==> src/rtl/mmio_sched_pkg.sv <==
// Shared types and constants for the MMIO port scheduler.
package mmio_sched_pkg;

    localparam int unsigned PORT_EXPONENT_DEF = 2;
    localparam int unsigned PORT_COUNT        = 2 ** PORT_EXPONENT_DEF;
    localparam int unsigned STAT_W            = 16;
    localparam int unsigned STAT_VALID_BIT    = 15;
    localparam int unsigned STAT_SERVICE_BIT  = 14;
    localparam int unsigned PORT_IDX_MAX_W    = 7;

    typedef enum logic [1:0] {
        S_IDLE    = 2'd0,
        S_OFFER   = 2'd1,
        S_SERVICE = 2'd2,
        S_HOLDOFF = 2'd3
    } sched_state_t;

    // Assemble the CPU-visible status word; unused bits stay zero.
    function automatic logic [STAT_W-1:0] make_status(
        input logic                      valid,
        input logic                      service,
        input logic [PORT_IDX_MAX_W-1:0] port
    );
        logic [STAT_W-1:0] w;
        w                            = '0;
        w[STAT_VALID_BIT]            = valid;
        w[STAT_SERVICE_BIT]          = service;
        w[PORT_IDX_MAX_W-1:0]        = port;
        return w;
    endfunction

endpackage

==> src/rtl/rr_priority_picker.sv <==
// Combinational find-first-set over 2**W request bits, searching upward from ptr with wrap.
module rr_priority_picker #(
    parameter int unsigned W = 2
) (
    input  logic [(2**W)-1:0] req,
    input  logic [W-1:0]      ptr,
    output logic              found,
    output logic [W-1:0]      index
);

    localparam int unsigned N = 2 ** W;

    logic [W-1:0] cand;

    // Scan from the far end so the candidate closest to ptr is written last.
    always_comb begin
        found = |req;
        index = ptr;
        cand  = '0;
        for (int i = N - 1; i >= 0; i--) begin
            cand = W'(ptr + W'(i));
            if (req[cand]) begin
                index = cand;
            end
        end
    end

endmodule

==> src/rtl/mmio_port_scheduler.sv <==
// Round-robin service scheduler for peripheral ports with CPU claim/done handshake.
module mmio_port_scheduler
    import mmio_sched_pkg::*;
#(
    parameter int unsigned PORT_EXPONENT  = PORT_EXPONENT_DEF,
    parameter int unsigned TIMEOUT_CYCLES = 255,
    parameter int unsigned HOLDOFF_CYCLES = 2
) (
    input  logic                        clk,
    input  logic                        rst,
    input  logic [(2**PORT_EXPONENT)-1:0] port_req,
    input  logic                        claim,
    input  logic                        done,
    output logic                        grant_valid,
    output logic [PORT_EXPONENT-1:0]    grant_port,
    output logic [(2**PORT_EXPONENT)-1:0] grant_onehot,
    output logic [STAT_W-1:0]           status_word,
    output logic [(2**PORT_EXPONENT)-1:0] pending,
    output logic [7:0]                  timeout_count
);

    localparam int unsigned NPORT  = 2 ** PORT_EXPONENT;
    localparam int unsigned TMO_W  = 16;
    localparam int unsigned HOLD_W = 4;

    sched_state_t             state;
    logic [NPORT-1:0]         req_q;
    logic [NPORT-1:0]         rise;
    logic [NPORT-1:0]         pend_clr;
    logic [PORT_EXPONENT-1:0] rr_ptr;
    logic [TMO_W-1:0]         tmo_cnt;
    logic [HOLD_W-1:0]        hold_cnt;
    logic                     pick_found;
    logic [PORT_EXPONENT-1:0] pick_idx;

    assign rise = port_req & ~req_q;

    // Completion clears the serviced port's pending bit.
    always_comb begin
        pend_clr = '0;
        if (state == S_SERVICE && done) begin
            pend_clr[grant_port] = 1'b1;
        end
    end

    // A new rising edge wins over a same-cycle completion.
    always_ff @(posedge clk or posedge rst) begin
        if (rst) begin
            req_q   <= '0;
            pending <= '0;
        end else begin
            req_q   <= port_req;
            pending <= (pending & ~pend_clr) | rise;
        end
    end

    rr_priority_picker #(
        .W(PORT_EXPONENT)
    ) u_picker (
        .req  (pending),
        .ptr  (rr_ptr),
        .found(pick_found),
        .index(pick_idx)
    );

    always_ff @(posedge clk or posedge rst) begin
        if (rst) begin
            state         <= S_IDLE;
            grant_valid   <= 1'b0;
            grant_port    <= '0;
            grant_onehot  <= '0;
            status_word   <= '0;
            timeout_count <= '0;
            rr_ptr        <= '0;
            tmo_cnt       <= '0;
            hold_cnt      <= '0;
        end else begin
            case (state)
                S_IDLE: begin
                    tmo_cnt <= '0;
                    if (pick_found) begin
                        state        <= S_OFFER;
                        grant_valid  <= 1'b1;
                        grant_port   <= pick_idx;
                        grant_onehot <= NPORT'(1) << pick_idx;
                        status_word  <= make_status(1'b1, 1'b0, PORT_IDX_MAX_W'(pick_idx));
                    end
                end
                S_OFFER: begin
                    if (claim) begin
                        state       <= S_SERVICE;
                        status_word <= make_status(1'b1, 1'b1, PORT_IDX_MAX_W'(grant_port));
                    end else if (tmo_cnt == TMO_W'(TIMEOUT_CYCLES - 1)) begin
                        // Withdraw the offer; the request stays pending for a later pass.
                        state        <= S_IDLE;
                        grant_valid  <= 1'b0;
                        grant_port   <= '0;
                        grant_onehot <= '0;
                        status_word  <= '0;
                        rr_ptr       <= grant_port + PORT_EXPONENT'(1);
                        if (timeout_count != 8'hFF) begin
                            timeout_count <= timeout_count + 8'd1;
                        end
                    end else begin
                        tmo_cnt <= tmo_cnt + TMO_W'(1);
                    end
                end
                S_SERVICE: begin
                    if (done) begin
                        state        <= (HOLDOFF_CYCLES == 0) ? S_IDLE : S_HOLDOFF;
                        grant_valid  <= 1'b0;
                        grant_port   <= '0;
                        grant_onehot <= '0;
                        status_word  <= '0;
                        rr_ptr       <= grant_port + PORT_EXPONENT'(1);
                        hold_cnt     <= '0;
                    end
                end
                S_HOLDOFF: begin
                    if (hold_cnt == HOLD_W'(HOLDOFF_CYCLES - 1)) begin
                        state <= S_IDLE;
                    end else begin
                        hold_cnt <= hold_cnt + HOLD_W'(1);
                    end
                end
                default: state <= S_IDLE;
            endcase
        end
    end

endmodule

==> config.mk <==
export PLATFORM = ihp-sg13g2
export DESIGN_NAME = mmio_port_scheduler
export DESIGN_NICKNAME = d
export VERILOG_FILES = /design/src/rtl/mmio_sched_pkg.sv /design/src/rtl/rr_priority_picker.sv /design/src/rtl/mmio_port_scheduler.sv
export SDC_FILE = /design/constraint.sdc
export NUM_CORES = 1
export LEC_CHECK = 0
export ABC_AREA = 1
export BUFFER_PORTS_ARGS = -buffer_cell sg13g2_buf_2
export CORE_UTILIZATION = 45
export CTS_CLUSTER_SIZE = 6
export DETAILED_ROUTE_END_ITERATION = 10
export PLACE_DENSITY = 0.67
export SLEW_MARGIN = 40
export SYNTH_ARGS = -nofsm -noshare
export SYNTH_HDL_FRONTEND = slang
export SYNTH_SLANG_ARGS = --single-unit
export TNS_END_PERCENT = 30
==> constraint.sdc <==
create_clock -name clk -period 2.21 [get_ports clk]
set_clock_uncertainty 0.15 [all_clocks]
set_input_delay 0.1105 -clock clk [delete_from_list [all_inputs] [get_ports clk]]
set_output_delay 0.1105 -clock clk [all_outputs]
set_load 0.03 [all_outputs]
==> summary.md, run 1 <==
| Metric | Value |
|---|---|
| Total Wirelength | 7994 um |
| Initial antenna violation count | 0 |
| Tcrit/Tclk final | 0.7050 |
| Max-Cap Viols | 0 |
| Critical path arrival | 1.52 ns |
| Placed Instances | 363 |
| Worst setup SP type | flip-flop |
| Final Setup Violations | 0 |
| DR iter-0 viols | 145 |
| Worst Setup SP | state[1] |
| Post-CTS Resized | 0 |
| Area delta synth->final | 11.22% |
| Top-area cell type share of the netlist area | 0.5165 |
| Yosys cell types | 29 |
| Top_reg_cell synth | dfrbpq_1 |
| Worst-case clock buffer depth | 2 |
| Cell chosen for the clock root | buf_4 |
| DP HPWL | 6276 um |
| Flops & latches, synth | 51 |
| Worst rel slew slack | 0.8962 |
| Count leader, synth | nand2_1 |
| Clock Pin Slew Worst Setup and Hold Paths | 0.05 ns |
| Mapped cell area | 4837 um^2 |
| VDD IR max | 10.97 mV |
| TritonCTS clock tree | built |
| Final Critical Period | 1.558 ns |
| Avg Inst Size Synth | 14.75 um^2 |
| Global-route usage over all layers | 0.06101 |
| Num tapcells | 0 |
| Final nets | 388 |
| Clk Latency, worst-skew pair | 0.23 ns |
| RSZ-0062 raised after global routing | no |
| Clock buffer count from CTS | 9 |
| R2r setup slk | 0.65 ns |
| Crit Path Max Fanout | 7 |
| Cells after Synth | 328 |
| Register area share after synthesis | 0.5165 |
| Filler cells | 628 |
| Final GP Congestion | 0.4921 |
| Endpoints failing hold | 0 |
| Core Util, Final | 0.5108 |
| RR Endpoint | grant_port[0] |
| Synth area leader | dfrbpq_1 |
| Crit path required time | 2.18 ns |
| DR DRC count | 0 |
| Die Ht | 138.7 um |
| Final ANT Viol Nets | 0 |
| Die area | 19230 um^2 |
| H-tree Lvls | 3 |
| Termination of the worst setup path | grant_port[0] |
| CTS Sinks | 51 |
| Hold Path Class | in2reg |
| Total congestion overflow | 0 |
| Max-slew violation count | 0 |
| Die span in x | 138.7 um |
| Share of layout cells above drive strength 1 | 0.1775 |
| Synth area leaders | dfrbpq_1, nand2_1, o21ai_1, inv_1, nor2_1 |
| Total area of sequential cells | 2498 um^2 |
| I/O Buffers | 30 |
| Number of global-route vias before repair | 2229 |
| Via count | 2118 |
| Reg2reg start | state[1] |
| R2R cell count | 8 |
| First-pass GRT wire length | 13310 um |
| Routed len/inst | 20.87 um |
| Pwr Total | 2.851 mW |
| I/O pins | 43 |
| Antenna cells | 0 |
| Fin Setup TNS | 0 ns |
| Max-fanout violation count | 0 |
| Num rows | 27 |
| Commonest cells in the synthesized netlist | nand2_1, dfrbpq_1, inv_1, o21ai_1, nor2_1 |
| Outcome | complete, no violations |
| Via-per-instance ratio | 5.530 |
| Worst Tran Pin Value | 0.2602 ns |
| Fmax | 641.9 MHz |
| P per Cell Area | 530.0 nW/um^2 |
| YS warnings | 1 |
| Finished Layout Cells | 383 |
| Multi-input logic area | 1934 um^2 |
| Post-DP Area | 5124 um^2 |
| Detailed Routing Iterations Pass 1 | 4 |
| Design area | 5380 um^2 |
| Core Region | 10530 um^2 |
| Leak | 341.7 nW |
| Largest net degree at the start of global routing | 9 |
| Starting Density | 0.4593 |
| Crit Path Class | reg2reg |
| Critical Path End Type | flip-flop |
## how the worst min path moves through the flow
stage	start	endpoint	cells past startpoint
2_1_floorplan	port_req[0]	req_q[0]	0
3_3_place_gp	port_req[2]	req_q[2]	1
3_5_place_dp	port_req[2]	req_q[2]	1
4_1_cts	rst	status_word[1]	2
5_1_grt	done	state[0]	5
6_report	done	pending[2]	4
## registers in the layout, indices dropped and copies added, names as in the netlist
name           cells
grant_onehot       4
grant_port         2
grant_valid        1
hold_cnt           4
pending            4
req_q              4
rr_ptr             2
state              2
status_word        4
timeout_count      8
tmo_cnt           16
## worst max-delay path, cell delays in order, from the launching register on
cell      delay, ns
dfrbpq_1       0.25
nor2_2         0.12
nand3_1        0.08
nand2_1        0.09
nor2_1         0.13
nand3_1        0.27
inv_1          0.15
nand4_1        0.14
nand2_1        0.05
## metrics by stage
step                      setup WS, ns  hold slack (ns)
after floorplan                 0.8493        -0.007270
after global placement          0.6429          0.05713
after detailed placement        0.6557          0.05769
after CTS                       0.6395         0.007448
after global routing            0.4429          0.07143
final                           0.6520          0.08140
## routing by layer
| metal | vias to the layer above | global-route usage | wire [um] |
|---|---|---|---|
| Metal5 | - | 0 | 6 |
| Metal4 | 2 | 0 | 67 |
| Metal3 | 18 | 0.09675 | 3642 |
| Metal2 | 925 | 0.1544 | 4278 |
| Metal1 | 1173 | - | - |
## final cells by class
class	count	area share
clock buffer	9	0.02428
clock inverter	5	0.005059
inverter	48	0.05059
multi-input combinational	214	0.3595
sequential	51	0.4644
tie	12	0.01619
timing repair buffer	44	0.07993
## where the power goes
group | switching [mW] | internal (mW)
combinational | 0.599 | 0.290
sequential | 0.0969 | 1.51
clock | 0.200 | 0.157
total | 0.896 | 1.96
## cell families after synthesis
kind of cell | Yosys count | share of synthesized area
AOI/OAI and AO/OA | 59 | 0.1148
other | 1 | 0.001500
DFF | 51 | 0.5165
xor gates and xnor gates | 9 | 0.02701
buffers and inverters | 62 | 0.08215
and+or+nand+nor | 146 | 0.2581
## repair_timing
| action | in CTS | in global routing |
|---|---|---|
| hold endpoints to repair | 10 | 2 |
| hold buffers | 5 | 1 |
| setup buffers | 0 | 0 |
## layout by cell type (no fill, tap or decap), types with 4 or more instances in the layout
cell type       n
nand4_1         4
nand3_1        11
tielo          12
nor2b_1         5
nand2_1        55
o21ai_1        32
dfrbpq_1       51
a21oi_1        21
nor2_1         31
nor2_2         12
buf_4           9
xnor2_1         8
dlygate4sd3_1   6
buf_2          31
nand2_2         6
nand2b_1        4
nor3_1          8
inv_1          49
buf_1           7
No activity file was read; power rests on OpenSTA's default activity.
==> inputs of run 2 (changes only) <==
--- a/config.mk
+++ b/config.mk
@@ -5,12 +5,12 @@
 export SDC_FILE = /design/constraint.sdc
 export NUM_CORES = 1
 export LEC_CHECK = 0
-export ABC_AREA = 1
+export ABC_AREA = 0
 export BUFFER_PORTS_ARGS = -buffer_cell sg13g2_buf_2
 export CORE_UTILIZATION = 45
 export CTS_CLUSTER_SIZE = 6
 export DETAILED_ROUTE_END_ITERATION = 10
-export PLACE_DENSITY = 0.67
+export PLACE_DENSITY = 0.66
 export SLEW_MARGIN = 40
 export SYNTH_ARGS = -nofsm -noshare
 export SYNTH_HDL_FRONTEND = slang
==> constraint.sdc (replaced) <==
create_clock -name clk -period 1.55 [get_ports clk]
set_clock_uncertainty 0.15 [all_clocks]
set_input_delay 0.0775 -clock clk [delete_from_list [all_inputs] [get_ports clk]]
set_output_delay 0.0775 -clock clk [all_outputs]
set_load 0.03 [all_outputs]
==> run 2 against run 1 <==
Final cell count grew 6.8%. Combinational power grew 52%. Utilization grew 3.1 points. Flip-flop and latch count is the same. Fmax grew 7.0%. Synthesized cell count is the same. Worst hold slack lost 0.064 ns. Sequential share of layout area shrank 3.8 points. Critical path depth shrank 2. Power grew 47%. Count of clock-buffer cells in the layout is the same. Global-route usage grew 0.71 points. Highest routed layer is now Metal4.
==> summary.md, run 2 <==
| Metric | Value |
|---|---|
| Crit path buffers/inverters | 1 |
| Max incr delay on CP | 0.21 ns |
| Top flop regs | tmo_cnt (16), timeout_count (8) |
| Register area share after synthesis | 0.4896 |
| Flops & latches, synth | 51 |
| Endpoints failing hold | 0 |
| DP HPWL | 7404 um |
| Yosys cell types | 33 |
| Die Ht | 141.5 um |
| I/O Buffers | 30 |
| Core Util, Final | 0.5416 |
| Total Wirelength | 9620 um |
| Metal4 wire len | 212 um |
| Metal3 wire len | 4188 um |
| Core Region | 10830 um^2 |
| DR DRC count | 0 |
| Starting Density | 0.4714 |
| Final Setup Violations | 0 |
| Compound-Gate Fraction of Synth Area | 0.1314 |
| Detailed Routing Iterations Pass 1 | 4 |
| Critical path arrival | 1.43 ns |
| Number of global-route vias before repair | 2462 |
| Crit-path slowest cell | nor3_2 |
| Combinational share of power | 0.323 |
| H-tree Lvls | 3 |
| Top-area cell type share of the netlist area | 0.4896 |
| Net Sw Frac | 0.3076 |
| Share of layout cells above drive strength 1 | 0.1174 |
| Post-synthesis mux area share | 0.02133 |
| Top_reg_cell synth | dfrbpq_1 |
| Final nets | 414 |
| Post-synthesis simple-gate area fraction | 0.2560 |
| CP cell instances | and4_1, nand4_1, nor3_2, buf_1, nor3_1, mux2_1 |
| Routed len/inst | 23.52 um |
| Xor/xnor cell area share of the yosys netlist | 0.02560 |
| Worst Tran Pin Value | 0.2683 ns |
| Worst-case clock buffer depth | 2 |
| Total congestion overflow | 0 |
| Num rows | 27 |
| Fin Setup TNS | 0 ns |
| P_int | 2.906 mW |
| YS warnings | 1 |
| Pwr Total | 4.197 mW |
| Crit Path Max Fanout | 3 |
| I/O pins | 43 |
| Max reg flops | 16 |
| Num tapcells | 0 |
| Final ANT Viol Nets | 0 |
| Cell chosen for the clock root | buf_4 |
| Final GP Congestion | 0.4875 |
| Synth area leader | dfrbpq_1 |
| Tcrit/Tclk final | 0.9392 |
| Max-Cap Viols | 0 |
| Fmax | 686.9 MHz |
| Biggest register | tmo_cnt |
| Via-per-instance ratio | 6.181 |
| Critical path's top delay family | simple AND/OR/NAND/NOR gates |
| DR iter-0 viols | 227 |
| Clock buffer count from CTS | 9 |
| TritonCTS clock tree | built |
| Antenna cells | 0 |
| Hold Path Class | in2reg |
| Max-fanout violation count | 0 |
| Synth area leaders | dfrbpq_1, o21ai_1, nand3_1, inv_1, nand4_1 |
| Die span in x | 141.5 um |
| Critical Path End Type | flip-flop |
| CTS Sinks | 51 |
| P per Cell Area | 715.8 nW/um^2 |
| Avg Inst Size Synth | 15.56 um^2 |
| Outcome | complete, no violations |
| Initial antenna violation count | 0 |
| Cells after Synth | 328 |
| Most frequent cells in the layout | dfrbpq_1, buf_1, inv_1 |
| Sw Pwr | 1.291 mW |
| Worst setup SP type | flip-flop |
| Global-route usage over all layers | 0.06809 |
| Die area | 20020 um^2 |
| Area delta synth->final | 14.90% |
| Commonest non-fill, non-tap cell in the layout | dfrbpq_1 |
| VDD IR max | 11.99 mV |
| Clock Pin Slew Worst Setup and Hold Paths | 0.05 ns |
| Leak | 333.3 nW |
| First-pass GRT wire length | 15470 um |
| Mapped cell area | 5104 um^2 |
| Sequential share of power | 0.555 |
| Clk Latency, worst-skew pair | 0.24 ns |
| Max-slew violation count | 0 |
| Wl on Metal2 | 5219 um |
| Commonest cells in the synthesized netlist | dfrbpq_1, inv_1, o21ai_1, nand3_1, nand2_1 |
| Crit Path Class | reg2reg |
| Via count | 2528 |
| Largest net degree at the start of global routing | 9 |
| Count leader, synth | dfrbpq_1 |
| R2r setup slk | 0.09 ns |
| Final Critical Period | 1.456 ns |
| Worst rel slew slack | 0.8930 |
| Main combinational cell family by area after synthesis | simple AND/OR/NAND/NOR gates |
| Clock share of power | 0.123 |
| RSZ-0062 raised after global routing | no |
| Crit path required time | 1.52 ns |
-- run 2: cell count changes after synthesis, sizes merged, moves of 10 or more --
| cell | change |
|---|---|
| nand4 | +11 |
| inv | -16 |
| a22oi | +13 |
| nand3 | +14 |
| nor2 | -25 |
| nand2 | -39 |
| buf | +10 |
-- run 2: worst paths after layout --
| kind | from | endpoint | depth (start not counted) |
|---|---|---|---|
| setup / recovery | tmo_cnt[7] | grant_port[1] | 6 |
| hold / removal | done | hold_cnt[1] | 4 |
| setup reg to reg | tmo_cnt[7] | grant_port[1] | 6 |
| hold reg to reg | req_q[1] | pending[1] | 1 |
| max in group asynchronous | rst | grant_onehot[0] | 5 |
| min in group asynchronous | rst | tmo_cnt[7] | 3 |
-- run 2: power by group through the flow --
stage | logic (mW) | registers [mW] | clock network (mW)
6_report | 1.35 | 2.33 | 0.514
5_1_grt | 1.50 | 2.36 | 0.578
4_1_cts | 1.35 | 2.33 | 0.530
3_5_place_dp | 1.33 | 2.35 | 0
3_3_place_gp | 1.31 | 2.35 | 0
2_1_floorplan | 0.874 | 2.42 | 0
-- run 2: per-stage QoR --
| stage | std cells | setup WS, ns | instance area [um^2] | hold WS [ns] |
|---|---|---|---|---|
| 4_1_cts | 405 | 0.03207 | 5833 | 0.008459 |
| 6_report | 409 | 0.09420 | 5864 | 0.01708 |
| 5_1_grt | 409 | 0.01134 | 5864 | 0.03072 |
| 3_3_place_gp | 385 | 0.1083 | 5577 | 0.02533 |
| 2_1_floorplan | 339 | 0.2073 | 5184 | -0.04027 |
| 3_5_place_dp | 385 | 0.04662 | 5577 | 0.02796 |
-- run 2: what timing repair did --
action,4_1_cts,5_1_grt
setup buffers,0,4
resized for setup,0,1
hold endpoints to repair,11,0
hold buffers,6,0
endpoints found under the setup margin,0,10
-- run 2: layout make-up --
type / count / area (um^2)
Inverter: 32 / 174.2
Timing Repair Buffer: 80 / 727.6
Clock inverter: 5 / 27.22
Fill cell: 630 / 4962
Multi-Input combinational cell: 220 / 2217
Sequential cell: 51 / 2500
Tie cell: 12 / 87.09
Clock buffer: 9 / 130.6
-- run 2: cells by family (layout without fill, tap and decap cells) --
kind of cell / Yosys count / in the layout
and+or+nand+nor: 138 / 138
AOI/OAI and AO/OA: 67 / 67
buffers and inverters: 56 / 126
DFF: 51 / 51
xor gates and xnor gates: 9 / 9
muxes: 6 / 6
other: 1 / 12
-- run 2: layer usage --
metal,track usage,part of all wire,vias to the layer above
Metal1,-,-,1322
Metal2,0.1799,0.54,1148
Metal3,0.1015,0.44,58
Metal4,0,0.022,0
Metal5,0,0,-
-- run 2: tightest hold or removal path: stages --
cell and delay (ns):
buf_2 0.06, o21ai_1 0.12, nand2_1 0.07, o21ai_1 0.04
